===== src/rtl/mem_issue_queue_if.sv =====
// Dispatch, writeback-broadcast and issue signals of the memory issue queue.
// The master side drives dispatch and writeback; the slave side is the queue itself.
interface mem_issue_queue_if #(
  parameter int PTR_W = 2
);
  logic             in_valid;
  logic             in_ready;
  logic [5:0]       in_ope;
  logic [31:0]      in_ds_val;
  logic             in_ds_rdy;
  logic [5:0]       in_ds_tag;
  logic [31:0]      in_dt_val;
  logic             in_dt_rdy;
  logic [5:0]       in_dt_tag;
  logic [5:0]       in_dd;
  logic [15:0]      in_imm;
  logic [5:0]       wb_tag;
  logic [31:0]      wb_val;
  logic [5:0]       ope;
  logic [31:0]      ds_val;
  logic [31:0]      dt_val;
  logic [5:0]       dd;
  logic [15:0]      imm;
  logic [PTR_W:0]   count;

  modport master (
    output in_valid, in_ope, in_ds_val, in_ds_rdy, in_ds_tag,
           in_dt_val, in_dt_rdy, in_dt_tag, in_dd, in_imm, wb_tag, wb_val,
    input  in_ready, ope, ds_val, dt_val, dd, imm, count
  );

  modport slave (
    input  in_valid, in_ope, in_ds_val, in_ds_rdy, in_ds_tag,
           in_dt_val, in_dt_rdy, in_dt_tag, in_dd, in_imm, wb_tag, wb_val,
    output in_ready, ope, ds_val, dt_val, dd, imm, count
  );
endinterface


===== src/rtl/mem_issue_queue.sv =====
// In-order load/store issue buffer: captures pending operands from the writeback
// broadcast and issues the head op once both operands are available.
module mem_issue_queue #(
  parameter int DEPTH = 4,
  parameter int PTR_W = 2
) (
  input logic             clk,
  input logic             rstn,
  mem_issue_queue_if.slave q
);

  localparam logic [PTR_W:0] FULL = (PTR_W+1)'(DEPTH);

  logic [5:0]  e_ope    [DEPTH];
  logic [31:0] e_ds_val [DEPTH];
  logic        e_ds_rdy [DEPTH];
  logic [5:0]  e_ds_tag [DEPTH];
  logic [31:0] e_dt_val [DEPTH];
  logic        e_dt_rdy [DEPTH];
  logic [5:0]  e_dt_tag [DEPTH];
  logic [5:0]  e_dd     [DEPTH];
  logic [15:0] e_imm    [DEPTH];

  logic [PTR_W-1:0] head;
  logic [PTR_W-1:0] tail;
  logic [PTR_W:0]   cnt;

  logic             wb_on;
  logic             enq;
  logic             iss;
  logic             hit_ds;
  logic             hit_dt;
  logic [31:0]      ds_now;
  logic [31:0]      dt_now;
  logic             cap_ds;
  logic             cap_dt;
  logic [DEPTH-1:0] live;

  assign q.in_ready = (cnt != FULL);
  assign q.count    = cnt;
  assign wb_on      = (q.wb_tag != 6'd0);
  assign enq        = q.in_valid && q.in_ready;
  assign cap_ds     = !q.in_ds_rdy && wb_on && (q.in_ds_tag == q.wb_tag);
  assign cap_dt     = !q.in_dt_rdy && wb_on && (q.in_dt_tag == q.wb_tag);

  // Head readiness includes the live broadcast so a wakeup issues with zero added latency.
  always_comb begin
    hit_ds = wb_on && !e_ds_rdy[head] && (e_ds_tag[head] == q.wb_tag);
    hit_dt = wb_on && !e_dt_rdy[head] && (e_dt_tag[head] == q.wb_tag);
    ds_now = hit_ds ? q.wb_val : e_ds_val[head];
    dt_now = hit_dt ? q.wb_val : e_dt_val[head];
    iss    = (cnt != '0) && (e_ds_rdy[head] || hit_ds) && (e_dt_rdy[head] || hit_dt);
  end

  always_comb begin
    live = '0;
    for (int i = 0; i < DEPTH; i++) begin
      logic [PTR_W-1:0] offs;
      offs    = PTR_W'(i) - head;
      live[i] = ({1'b0, offs} < cnt);
    end
  end

  always_ff @(posedge clk) begin
    if (!rstn) begin
      head     <= '0;
      tail     <= '0;
      cnt      <= '0;
      q.ope    <= '0;
      q.ds_val <= '0;
      q.dt_val <= '0;
      q.dd     <= '0;
      q.imm    <= '0;
      for (int i = 0; i < DEPTH; i++) begin
        e_ds_rdy[i] <= 1'b0;
        e_dt_rdy[i] <= 1'b0;
      end
    end else begin
      for (int i = 0; i < DEPTH; i++) begin
        if (live[i] && wb_on) begin
          if (!e_ds_rdy[i] && (e_ds_tag[i] == q.wb_tag)) begin
            e_ds_val[i] <= q.wb_val;
            e_ds_rdy[i] <= 1'b1;
          end
          if (!e_dt_rdy[i] && (e_dt_tag[i] == q.wb_tag)) begin
            e_dt_val[i] <= q.wb_val;
            e_dt_rdy[i] <= 1'b1;
          end
        end
      end

      // The tail slot is never live when in_ready is high, so this write cannot collide with a wakeup.
      if (enq) begin
        e_ope[tail]    <= q.in_ope;
        e_ds_val[tail] <= cap_ds ? q.wb_val : q.in_ds_val;
        e_ds_rdy[tail] <= q.in_ds_rdy || cap_ds;
        e_ds_tag[tail] <= q.in_ds_tag;
        e_dt_val[tail] <= cap_dt ? q.wb_val : q.in_dt_val;
        e_dt_rdy[tail] <= q.in_dt_rdy || cap_dt;
        e_dt_tag[tail] <= q.in_dt_tag;
        e_dd[tail]     <= q.in_dd;
        e_imm[tail]    <= q.in_imm;
        tail           <= tail + 1'b1;
      end

      if (iss) begin
        q.ope    <= e_ope[head];
        q.ds_val <= ds_now;
        q.dt_val <= dt_now;
        q.dd     <= e_dd[head];
        q.imm    <= e_imm[head];
        head     <= head + 1'b1;
      end else begin
        q.ope    <= '0;
        q.ds_val <= '0;
        q.dt_val <= '0;
        q.dd     <= '0;
        q.imm    <= '0;
      end

      case ({enq, iss})
        2'b10:   cnt <= cnt + 1'b1;
        2'b01:   cnt <= cnt - 1'b1;
        default: cnt <= cnt;
      endcase
    end
  end

endmodule


===== src/flat_wrapper.sv =====
// flat-port wrapper written by rule: the top's interface ports become plain ports
module mem_issue_queue_flat 
#(
  parameter int DEPTH = 4,
  parameter int PTR_W = 2
)
  (clk, rstn, q_in_valid, q_in_ope, q_in_ds_val, q_in_ds_rdy, q_in_ds_tag, q_in_dt_val, q_in_dt_rdy, q_in_dt_tag, q_in_dd, q_in_imm, q_wb_tag, q_wb_val, q_in_ready, q_ope, q_ds_val, q_dt_val, q_dd, q_imm, q_count);
  mem_issue_queue_if #(.PTR_W(PTR_W)) q_i ();
  input logic clk;
  input logic rstn;
  input wire logic [$bits(q_i.in_valid)-1:0] q_in_valid;
  input wire logic [$bits(q_i.in_ope)-1:0] q_in_ope;
  input wire logic [$bits(q_i.in_ds_val)-1:0] q_in_ds_val;
  input wire logic [$bits(q_i.in_ds_rdy)-1:0] q_in_ds_rdy;
  input wire logic [$bits(q_i.in_ds_tag)-1:0] q_in_ds_tag;
  input wire logic [$bits(q_i.in_dt_val)-1:0] q_in_dt_val;
  input wire logic [$bits(q_i.in_dt_rdy)-1:0] q_in_dt_rdy;
  input wire logic [$bits(q_i.in_dt_tag)-1:0] q_in_dt_tag;
  input wire logic [$bits(q_i.in_dd)-1:0] q_in_dd;
  input wire logic [$bits(q_i.in_imm)-1:0] q_in_imm;
  input wire logic [$bits(q_i.wb_tag)-1:0] q_wb_tag;
  input wire logic [$bits(q_i.wb_val)-1:0] q_wb_val;
  output wire logic [$bits(q_i.in_ready)-1:0] q_in_ready;
  output wire logic [$bits(q_i.ope)-1:0] q_ope;
  output wire logic [$bits(q_i.ds_val)-1:0] q_ds_val;
  output wire logic [$bits(q_i.dt_val)-1:0] q_dt_val;
  output wire logic [$bits(q_i.dd)-1:0] q_dd;
  output wire logic [$bits(q_i.imm)-1:0] q_imm;
  output wire logic [$bits(q_i.count)-1:0] q_count;
  assign q_i.in_valid = q_in_valid;
  assign q_i.in_ope = q_in_ope;
  assign q_i.in_ds_val = q_in_ds_val;
  assign q_i.in_ds_rdy = q_in_ds_rdy;
  assign q_i.in_ds_tag = q_in_ds_tag;
  assign q_i.in_dt_val = q_in_dt_val;
  assign q_i.in_dt_rdy = q_in_dt_rdy;
  assign q_i.in_dt_tag = q_in_dt_tag;
  assign q_i.in_dd = q_in_dd;
  assign q_i.in_imm = q_in_imm;
  assign q_i.wb_tag = q_wb_tag;
  assign q_i.wb_val = q_wb_val;
  assign q_in_ready = q_i.in_ready;
  assign q_ope = q_i.ope;
  assign q_ds_val = q_i.ds_val;
  assign q_dt_val = q_i.dt_val;
  assign q_dd = q_i.dd;
  assign q_imm = q_i.imm;
  assign q_count = q_i.count;
  mem_issue_queue #(.DEPTH(DEPTH), .PTR_W(PTR_W)) u_core (.clk(clk), .rstn(rstn), .q(q_i));
endmodule

===== config.mk =====
export PLATFORM = asap7
export DESIGN_NAME = mem_issue_queue_flat
export DESIGN_NICKNAME = d
export VERILOG_FILES = /design/src/rtl/mem_issue_queue_if.sv /design/src/rtl/mem_issue_queue.sv /design/src/flat_wrapper.sv
export SDC_FILE = /design/constraint.sdc
export NUM_CORES = 1
export LEC_CHECK = 0
export ABC_AREA = 1
export BUFFER_PORTS_ARGS = -buffer_cell BUFx2_ASAP7_75t_R
export CAP_MARGIN = 20
export CORE_MARGIN = 1.2
export CORE_UTILIZATION = 55
export CORNER = BC
export CTS_BUF_LIST = BUFx16f_ASAP7_75t_R
export CTS_CLUSTER_DIAMETER = 15
export DETAILED_ROUTE_END_ITERATION = 8
export GPL_TIMING_DRIVEN = 0
export PLACE_DENSITY_LB_ADDON = 0.1
export SETUP_SLACK_MARGIN = 20.0
export SKIP_LAST_GASP = 1
export SYNTH_ARGS = -nofsm -noshare
export SYNTH_HDL_FRONTEND = slang
export SYNTH_SLANG_ARGS = --single-unit

===== constraint.sdc =====
# times in ps, capacitances in fF
create_clock -name clk -period 640 [get_ports clk]
set_input_delay 128 -clock clk [delete_from_list [all_inputs] [get_ports clk]]
set_output_delay 128 -clock clk [all_outputs]
set_load 1 [all_outputs]

[Word-level counts from Yosys, hierarchy flattened]
Memories as Yosys holds them, arrays and structs flattened. A register that Yosys moved wholly into a read port is not among the register bits.
Cells that the tools add are included.
Operators by class
  bitwise logic cells: 8
  $lt $le $gt $ge: 4
  eq/ne operators: 15
  add/subtract/negate cells: 8
  reductions and logical operators: 46
  muxes and demuxes: 61
Operators with widths (count)
  32-bit two-way mux: 4
  6-bit equality test: 12
  1-bit two-way mux: 44
  2-bit two-way mux: 12
  1-bit logical AND: 23
  1-bit zero test: 15
  2-bit by 3-bit less-than comparator with 1-bit output: 4
  1-bit OR: 8
  3-bit case mux with 2 select lines: 1
  6-bit nonzero test: 1
  2-bit by 1-bit adder with 2-bit output (second input constant): 2
  1-bit logical OR: 4
  1-bit by 2-bit subtractor with 2-bit output (first input constant): 2
  2-bit subtractor (first input constant): 2
  3-bit by 1-bit adder with 3-bit output (second input constant): 1
  3-bit != test (second input constant): 1
  3-bit nonzero test: 1
  3-bit by 1-bit subtractor with 3-bit output (second input constant): 1
  2-bit by 1-bit equality test with 1-bit output (second input constant): 1
  2-bit equality test (second input constant): 1
  2-bit AND reduction: 1
  2-bit nonzero test: 1
Storage, ports and cells
  memories kept: 9
  input bits: 147
  bits in registers: 71
  bits in writable memories: 424
  output and inout port bits: 96
  logic and storage cells: 156
Memory list
  u_core.e_ds_val: depth 4, bits a word 32, rd ports 1, clocked after Yosys merged registers in 1, wr ports 5, line mem_issue_queue.sv:15  | logic [31:0] e_ds_val [DEPTH];
  u_core.e_dt_val: depth 4, bits a word 32, rd ports 1, clocked after Yosys merged registers in 1, wr ports 5, line mem_issue_queue.sv:18  | logic [31:0] e_dt_val [DEPTH];
  u_core.e_imm: depth 4, bits a word 16, rd ports 1, clocked after Yosys merged registers in 1, wr ports 1, line mem_issue_queue.sv:22  | logic [15:0] e_imm [DEPTH];
  u_core.e_dd: depth 4, bits a word 6, rd ports 1, clocked after Yosys merged registers in 1, wr ports 1, line mem_issue_queue.sv:21  | logic [5:0] e_dd [DEPTH];
  u_core.e_ds_tag: depth 4, bits a word 6, rd ports 5, clocked after Yosys merged registers in 1, wr ports 1, line mem_issue_queue.sv:17  | logic [5:0] e_ds_tag [DEPTH];
  u_core.e_dt_tag: depth 4, bits a word 6, rd ports 5, clocked after Yosys merged registers in 1, wr ports 1, line mem_issue_queue.sv:20  | logic [5:0] e_dt_tag [DEPTH];
  3 more memories

[Longest topological paths before layout]
Gate-level depths: netlist of run 1.
  word-level depth: 8
  mapped depth: 13
  mapped depth without buffers: 12

[Worst setup path before layout of run 1]
Ideal clock, no wire load.
  kind: input to register
  start point: input q_wb_tag[1]
  end point: register u_core.q.ds_val[26] (netlist name)
  required time: 624.8 ps
  setup time: 15.2 ps
  cell stages on the path: 11
  buffers on the path: 2
  setup slack: 312.7 ps
  arrival: 312.1 ps
  path through: BUFx6f > XOR2x2 > NAND2x1 > OR3x1 > NOR2x1 > NOR2x1 > OAI21x1 > NAND3x2 > NOR2x2 > BUFx6f > OA211x2
On the way
  longest elaborated chain between the ends: 7
  elaborated cells on any way between the ends: 13
  those cells by class: 2 x eq/ne; 1 x mux; 10 x reduce/logical
Ends and longest elaborated chain
  start: declaration: line flat_wrapper.sv:21  | input wire logic [$bits(q_i.wb_tag)-1:0] q_wb_tag;
  6-bit nonzero test: line mem_issue_queue.sv:41  | assign wb_on = (q.wb_tag != 6'd0);
  1-bit logical AND (2 in a row): line mem_issue_queue.sv:48  | hit_ds = wb_on && !e_ds_rdy[head] && (e_ds_tag[head] == q.wb_tag);
  1-bit logical OR: line mem_issue_queue.sv:52  | iss = (cnt != '0) && (e_ds_rdy[head] || hit_ds) && (e_dt_rdy[head] || hit_dt);
  1-bit logical AND (2 in a row): line mem_issue_queue.sv:52
  2-bit AND reduction (no source line)
Several ways; a longest one is shown, not always the timed one.
A chain may end at the register's enable or synchronous reset.

==> impl_metrics.ini, run 1 <==
[sta]
final_max_slew_viol_count = 0
min_period_ps = 325
slew_headroom_pct = 75.7
worst_slack_ps = 315
fin_crit_sh_pct = 50.8
finalSetupViolations = 0
hold_slack_ps = 45.8
finClkSkew_ps = 9.08
worstMarginPinSlew_ps = 77.9
rsz0062_at_grt = false
hold_violations = 0
clock.fmax_ghz = 3.08
finalSetupTns_ps = 0

[floorplan]
core-area_um2 = 676
start_util_pct = 55.5
rows = 96
die-height_um = 28.5
die_w_um = 28.5
die_area_um2 = 814
io_pins = 243

[grt]
first_global_vias = 26000
grt_overflow = 0
grt.total_usage_pct = 16.1
grt_max_degree = 26
grt_pass1_wl_um = 16200

[min_path]
whs_path_depth = 2
hold_class = flip-flop to flip-flop
hp-start = u_core.e_dt_val[3][25]
min_to = u_core.e_dt_val[3][25]

[synth]
syn-cell-area_um2 = 376
avgSynthCellArea_um2 = 0.129
synth_fp_nets = 3053
async_flop_share_pct = 0
ys_ff_latch = 525
seq_area_frac_synth_pct = 40.8
synth_warnings = 1
synth_cells = 2906
synth_cell_types = 41
ys.flop_type = DFFHQNx1

[power]
p_per_area_nw_per_um2 = 11200
fin_total_pwr_uw = 4620
vdd_drop_max_mv = 4.67
p_leak_uw = 0.247

[setup_path]
end_kind = flip-flop
regToRegSetupSlack_ps = 362
startpoint = q_wb_tag[5]
r2r_end = u_core.e_ds_val[2][24]
cp_slowest_cell = OR4x1
crit_top_cell = NOR2x2
cp.arrival_ps = 377
rr_worst_depth = 11
cp-start-kind = input port
critical_path.cell_chain = BUFx2, OR4x1, NOR2x2, NOR2x1, AND2x2, NAND2x1, NOR2x2, NOR2x2, BUFx2, AO22x1, AO21x1
cp.required_ps = 692
worst-path-max-fanout = 10
worstSetupPathType = input port to flip-flop
critPathMaxStageDelay_ps = 35
timing.rr.start = u_core.q.count[0]

[placement]
hpwl_um = 8260
pre_cts_ws_ps = 259
dpl_cell_area_um2 = 400
io_buffers = 242
gp_congestion = 0.623

[job]
drv_cap = 0

[clock_tree]
cts_sinks = 525
clk_pin_slew_worst_paths_ps = 14
clk_latency_ps = 66
clockBufferDepth = 3
cts_hold_buf = 0
clockRootBuffer = BUFx16f
cts-resized-gates = 0
htreeDepth = 1
cts_setup_buffers = 0
cts_tree = done
numCtsBuffers = 27

[cells_and_area]
nNetsFinal = 3324
drive_gt1_share_pct = 22.0
area_growth_pct = 9.57
finalInstanceArea_um2 = 411
num_antenna_cells = 0

[detailed_routing]
via_count = 29600
ant_nets = 0
first_pass_iters = 6
drc_errors = 0
avgViaCountPerCell = 8.63
drt_first_iter_violations = 764
wirelength_um = 11500
avgRoutedWirePerCell_um = 3.36

[outcome]
status = completed
-- cell type report --
| type | count | area [um^2] |
|---|---|---|
| inverter | 263 | 11.7 |
| timing repair buffer | 242 | 17.6 |
| fill | 3704 | 265 |
| multi-input combinational | 1879 | 191 |
| clock inverter | 12 | 1.01 |
| buffer | 239 | 19.9 |
| clock buffer | 32 | 10.3 |
| tap | 241 | 7.03 |
| sequential | 525 | 153 |
-- stage by stage --
step | util [%] | cells
global placement | 59.2 | 3389
finish | 60.9 | 3433
CTS | 60.9 | 3433
detailed placement | 59.2 | 3389
global route | 60.9 | 3433
floorplan | - | 2906
-- report_power, final --
group / internal (uW) / switching [uW]
registers: 1970 / 287
clock network: 465 / 454
logic: 804 / 631
-- placed cells by master, fill, tap and decap left out, types with 22 or more instances in the layout --
| cell type | instances |
|---|---|
| AND3x1 | 76 |
| AO21x1 | 791 |
| AO221x1 | 143 |
| AO22x1 | 22 |
| AOI211x1 | 22 |
| BUFx16f | 32 |
| BUFx2 | 411 |
| BUFx3 | 44 |
| DFFHQNx1 | 525 |
| INVx1 | 259 |
| NAND2x1 | 34 |
| NAND3x1 | 68 |
| NOR2x1 | 493 |
| OA211x2 | 66 |
| XNOR2x2 | 37 |
| XOR2x2 | 22 |
-- kinds of logic (layout without fill, tap and decap cells) --
family,count (synthesis),count (layout),synth area share [%]
xor+xnor,62,62,2.66
compound gates,1110,1110,29.9
buf+inv,502,788,8.41
flops,525,525,40.8
simple gates,707,707,18.3
-- cell usage after synthesis (18+ instances only) --
master	instances	share of area (%)
BUFx2	169	3.3
AO21x1	791	18
AO221x1	143	5.6
AOI211x1	22	1.0
XNOR2x2	37	1.6
NOR2x1	493	11
OA211x2	66	2.1
OAI21x1	18	0.56
BUFx3	44	1.0
OA21x2	20	0.54
INVx1	253	2.9
AO22x1	22	0.77
NAND3x1	68	2.9
AND3x1	76	1.8
NAND2x1	34	0.79
DFFHQNx1	525	41
XOR2x2	22	0.94
BUFx6f	18	0.70
-- sequential cells by signal, indices dropped and copies added (netlist names), named ones only --
name / flops
u_core.tail: 2
u_core.e_dt_val: 128
u_core.e_dt_tag: 24
u_core.e_ds_rdy: 4
u_core.e_ope: 24
u_core.q.count: 3
u_core.e_ds_tag: 24
u_core.q.imm: 16
u_core.q.ds_val: 32
u_core.e_dt_rdy: 4
u_core.e_ds_val: 128
u_core.q.dt_val: 32
u_core.q.dd: 6
u_core.q.ope: 6
u_core.e_dd: 24
u_core.head: 2
u_core.e_imm: 64
-- worst max-delay path: cells and delay by family --
kind,cells,cell delay [ps]
AOI/OAI and AO/OA,2,34
buffers and inverters,2,47
and+or+nand+nor,7,154
-- per-layer routing --
metal	up-vias	track usage, %	wire (um)
M3	2729	33.8	5570
M7	-	0	3
M2	16100	35.6	3790
M5	13	4.30	508
M6	4	0.239	22
M1	10500	-	-
M4	366	4.67	1620
-- worst max path at each step --
stage               slack [ps]  cells after the start                      to
floorplan                  313                     11     u_core.q.ds_val[26]
global placement           261                     11  u_core.e_ds_val[2][22]
detailed placement         259                     11  u_core.e_ds_val[2][24]
CTS                        329                     11  u_core.e_ds_val[2][24]
global route               318                     11  u_core.e_ds_val[2][24]
finish                     315                     11  u_core.e_ds_val[2][24]
Power figures use the tool's default switching activity.
==> run 2, diff against run 1 <==
clock period = 261 ps   (was 640 ps; I/O delays follow)
==> run 2 against run 1 <==
Effect of this change:
- clock skew is 2.5 ps higher
- sequential power is 150% higher
- non-clock buffer count is 153 higher
- setup slack worse by 310 ps
- power grew to 2.5 times the previous value
- first-iteration DRC count is 7.6% higher
- global-route usage is 0.38 points higher
- largest power group unchanged
- register-to-register slack worse by 360 ps
- count of clock-buffer cells in the layout stayed put
- routed wire length is 4.0% higher
- highest routed layer unchanged
- via count is 4.1% higher
- sequential share of layout area is 2.1 points lower
==> impl_metrics.ini, run 2 (same netlist as run 1, synthesis figures left out) <==
[grt]
grt_max_degree = 26
grt_overflow = 0
grt_pass1_wl_um = 16600
first_global_vias = 26700
grt.total_usage_pct = 16.5

[floorplan]
io_pins = 243
die_w_um = 28.5
rows = 96
start_util_pct = 55.5
die-height_um = 28.5
core-area_um2 = 676
die_area_um2 = 814

[setup_path]
cp-start-kind = flip-flop
crit_top_cell = OAI21x1
critPathMaxStageDelay_ps = 51
worstSetupPathType = flip-flop to flip-flop
critical_path.cell_chain = INVx3, BUFx3, OAI21x1, AOI21x1, OAI21x1, OAI21x1, NAND3x2, NOR2x2, BUFx6f, OA211x2
worst-path-max-fanout = 10
regToRegSetupSlack_ps = 3
cp.required_ps = 323
end_kind = flip-flop
cp.arrival_ps = 319
cp_slowest_cell = DFFHQNx1

[detailed_routing]
drc_errors = 0
dr_wl_m3_um = 5830
wirelength_um = 12000
m2Wirelength_um = 3770
avgViaCountPerCell = 8.57
drt_first_iter_violations = 822
via_count = 30800
first_pass_iters = 5
avgRoutedWirePerCell_um = 3.33
ant_nets = 0
wl_m4_um = 1860

[sta]
clock.fmax_ghz = 3.88
worstMarginPinSlew_ps = 68.7
slew_headroom_pct = 78.5
final_max_slew_viol_count = 0
finClkSkew_ps = 11.6
finalSetupTns_ps = 0
min_period_ps = 258
hold_violations = 0
fin_crit_sh_pct = 98.7
rsz0062_at_grt = true
finalSetupViolations = 0

[clock_tree]
clk_pin_slew_worst_paths_ps = 23
numCtsBuffers = 28
cts_sinks = 525
clockBufferDepth = 3
cts_tree = done
htreeDepth = 1
clk_latency_ps = 70
clockRootBuffer = BUFx16f

[power]
sw_frac_of_total_pct = 30.0
p_leak_uw = 0.280
intPower_uw = 8190
fin_total_pwr_uw = 11700
p_sw_uw = 3500
combPwrFrac_pct = 32.7
power.sequential.fraction_pct = 47.6
p_per_area_nw_per_um2 = 26800
clkPwrFrac_pct = 19.7
vdd_drop_max_mv = 11.7

[placement]
hpwl_um = 8330
gp_congestion = 0.622
io_buffers = 242

[outcome]
status = completed

[cells_and_area]
most-common-layout-cells = AO21x1 (790), DFFHQNx1 (522), NOR2x1 (465), BUFx2 (390), INVx1 (253)
num_antenna_cells = 0
nNetsFinal = 3481
drive_gt1_share_pct = 27.6
final_common_cell = AO21x1
reg_top3 = u_core.e_ds_val (128), u_core.e_dt_val (128), u_core.e_imm (64)
area_growth_pct = 16.3

[min_path]
hold_class = input port to flip-flop

[job]
drv_cap = 0
==> run 2: worst paths after layout <==
path                           start  cells past startpoint                    end
setup / recovery           flip-flop                     10     u_core.q.ds_val[0]
hold / removal        q_in_ds_tag[5]                      2  u_core.e_ds_tag[2][5]
setup reg to reg           flip-flop                     10     u_core.q.ds_val[0]
hold reg to reg   u_core.e_imm[2][5]                      2        u_core.q.imm[5]
==> run 2: through the flow <==
step	hold WS, ps	instance area, um^2	setup WS, ps	util (%)	std cells
6_report	1.15	437	3.46	64.6	3596
5_1_grt	2.75	437	3.50	64.6	3596
4_1_cts	0.251	425	13.2	62.9	3537
3_5_place_dp	45.1	401	-44.8	59.3	3389
3_3_place_gp	44.5	401	-42.2	59.3	3389
2_1_floorplan	43.1	376	13.4	-	2906
==> run 2: layer usage <==
metal	track usage [%]	up-vias	share of wire (%)
M5	4.24	20	4.2
M6	0	4	0.092
M7	0.0544	-	0.083
M2	35.5	16600	31
M1	-	10800	-
M4	6.05	428	15
M3	34.6	3053	49
==> run 2: power groups by stage <==
stage | Clock [uW] | Combinational (uW) | Sequential, uW
6_report | 2310 | 3820 | 5560
2_1_floorplan | 0 | 3060 | 5580
5_1_grt | 2370 | 3940 | 5610
3_5_place_dp | 0 | 3470 | 5650
4_1_cts | 2290 | 3660 | 5550
3_3_place_gp | 0 | 3440 | 5630
==> run 2: cell type report <==
class / instances / area, um^2
Clock buffer: 32 / 10.3
Fill cell: 3662 / 239
Clock inverter: 19 / 1.62
Buffer: 239 / 25.7
Tap cell: 241 / 7.03
Inverter: 263 / 12.0
Multi-Input combinational cell: 1882 / 194
Timing Repair Buffer: 395 / 32.5
Sequential cell: 525 / 153
==> run 2: repair_timing <==
action                     CTS  global route
setup buffers               52            49
pin swaps                   22            49
hold buffers                33             0
gates resized for setup    136           151
hold endpoints to repair   123             0
setup endpoints to repair  467           404
cloned                      12            10
==> run 2: worst max-delay path, delay by kind of cell, from the launching register on <==
kind / cells / cell delay, ps
simple gates: 2 / 52
flops: 1 / 51
buf+inv: 3 / 54
compound gates: 5 / 86
==> run 3, diff against run 2 <==
PLACE_DENSITY = 0.79   (was default)
PLACE_DENSITY_LB_ADDON = default   (was 0.1)
==> run 3 against run 2 <==
Effect of this change:
- die area unchanged
- clock power decreased by 7%
- global-route usage decreased by 0.59 points
- routed wire length decreased by 3.1%
- register-to-register slack improved by 4 ps
- largest power group unchanged
- cell area decreased by 1.8%
==> impl_metrics.ini, run 3 (same netlist as run 1, synthesis figures left out) <==
[outcome]
status = completed

[cells_and_area]
utilization_pct = 63.4
reg_top3 = u_core.e_ds_val (128), u_core.e_dt_val (128), u_core.e_imm (64)
multiInputGateArea_um2 = 193
area_growth_pct = 14.2
seq_area_um2 = 153
drive_gt1_share_pct = 26.0
most-common-layout-cells = AO21x1 (790), DFFHQNx1 (522), NOR2x1 (472), BUFx2 (379), INVx1 (252)
final_common_cell = AO21x1
fillers = 3308
finalInstanceArea_um2 = 429
nNetsFinal = 3424
num_antenna_cells = 0

[grt]
grt_overflow = 0
grt.total_usage_pct = 15.9
first_global_vias = 26500
grt_pass1_wl_um = 16200
grt_max_degree = 27

[floorplan]
die_w_um = 28.5
die-height_um = 28.5
io_pins = 243
die_area_um2 = 814
core-area_um2 = 676
rows = 96
start_util_pct = 55.5

[power]
intPower_uw = 8000
p_per_area_nw_per_um2 = 26800
combPwrFrac_pct = 32.7
sw_frac_of_total_pct = 30.3
vdd_drop_max_mv = 13.7
clkPwrFrac_pct = 18.7
power.sequential.fraction_pct = 48.5
p_sw_uw = 3470
p_leak_uw = 0.272

[detailed_routing]
wirelength_um = 11600
drt_first_iter_violations = 844
via_count = 30500
first_pass_iters = 5
ant_nets = 0
avgRoutedWirePerCell_um = 3.28
avgViaCountPerCell = 8.63
drc_errors = 0

[sta]
final_max_slew_viol_count = 0
finalSetupViolations = 0
hold_slack_ps = 2.11
finalSetupTns_ps = 0
rsz0062_at_grt = true
slew_headroom_pct = 81.1
clock.fmax_ghz = 3.95
fin_crit_sh_pct = 97.1
hold_violations = 0
worstMarginPinSlew_ps = 60.4
min_period_ps = 253
finClkSkew_ps = 10.4

[job]
drv_cap = 0

[clock_tree]
cts_sinks = 525
clockRootBuffer = BUFx16f
numCtsBuffers = 27
cts_tree = done
clk_latency_ps = 66
clk_pin_slew_worst_paths_ps = 24
clockBufferDepth = 3
htreeDepth = 1

[min_path]
hold_class = input port to flip-flop

[setup_path]
worst-path-max-fanout = 10
worstSetupPathType = flip-flop to flip-flop
cp.arrival_ps = 311
cp.required_ps = 319
end_kind = flip-flop
cp-start-kind = flip-flop

[placement]
io_buffers = 242
dpl_cell_area_um2 = 401
gp_congestion = 0.635
hpwl_um = 8100
==> run 3: layout make-up <==
type | count | share of cell area, %
plain buffers | 239 | 5.76
clock buffers | 28 | 2.09
clock inverters | 20 | 0.442
inverters | 263 | 2.78
multi-input cells | 1879 | 45.1
flip-flops and latches | 525 | 35.7
well taps | 241 | 1.64
repair buffers | 342 | 6.51
==> run 3: power by group through the flow <==
stage / Clock [uW] / Combinational [uW] / Sequential, uW
2_1_floorplan: 0 / 3060 / 5580
3_3_place_gp: 0 / 3420 / 5630
3_5_place_dp: 0 / 3470 / 5650
4_1_cts: 2120 / 3570 / 5550
5_1_grt: 2210 / 3870 / 5610
6_report: 2150 / 3760 / 5570
==> run 3: layer usage <==
| layer | track usage (%) | wire length [um] | part of all wire [%] |
|---|---|---|---|
| M3 | 32.5 | 5460 | 47 |
| M7 | 0 | 0 | 0 |
| M2 | 34.3 | 3390 | 29 |
| M5 | 5.07 | 658 | 5.7 |
| M4 | 6.01 | 2080 | 18 |
| M6 | 0 | 26 | 0.22 |
==> run 3: worst paths after layout <==
check / from / to / slack, ps / cells past startpoint
worst max register to register: u_core.head[0] / u_core.e_dt_val[0][26] / 8 / 10
worst max-delay path: u_core.head[0] / u_core.e_dt_val[0][26] / 8 / 10
worst min register to register: u_core.e_dt_val[3][25] / u_core.e_dt_val[3][25] / 45 / 2
worst min-delay path: q_in_imm[4] / u_core.e_imm[1][4] / 2 / 2
==> run 3: through the flow <==
step / instances / total power (uW) / worst slack [ps]
CTS: 3483 / 11200 / 13.0
finish: 3537 / 11500 / 7.60
global route: 3537 / 11700 / 3.11
global placement: 3389 / 9050 / -35.7
detailed placement: 3389 / 9120 / -35.5
floorplan: 2906 / 8640 / 13.4
==> run 3: critical path: stages (launching register included) <==
cell and delay, ps:
DFFHQNx1 40, BUFx6f 17, BUFx6f 13, NAND2x2 6, NAND2x1 12, AO21x1 20, AND5x1 49, NOR2x1 21
BUFx3 20, BUFx3 19, AO221x1 24
==> run 3: repair_timing <==
item                                    4_1_cts  5_1_grt
hold buffers                                 14        1
setup buffers                                29       38
endpoints found under the setup margin      466      387
pin swaps                                    13       31
cloned                                        3       15
gates resized for setup                      56      171
hold endpoints to repair                     49        1
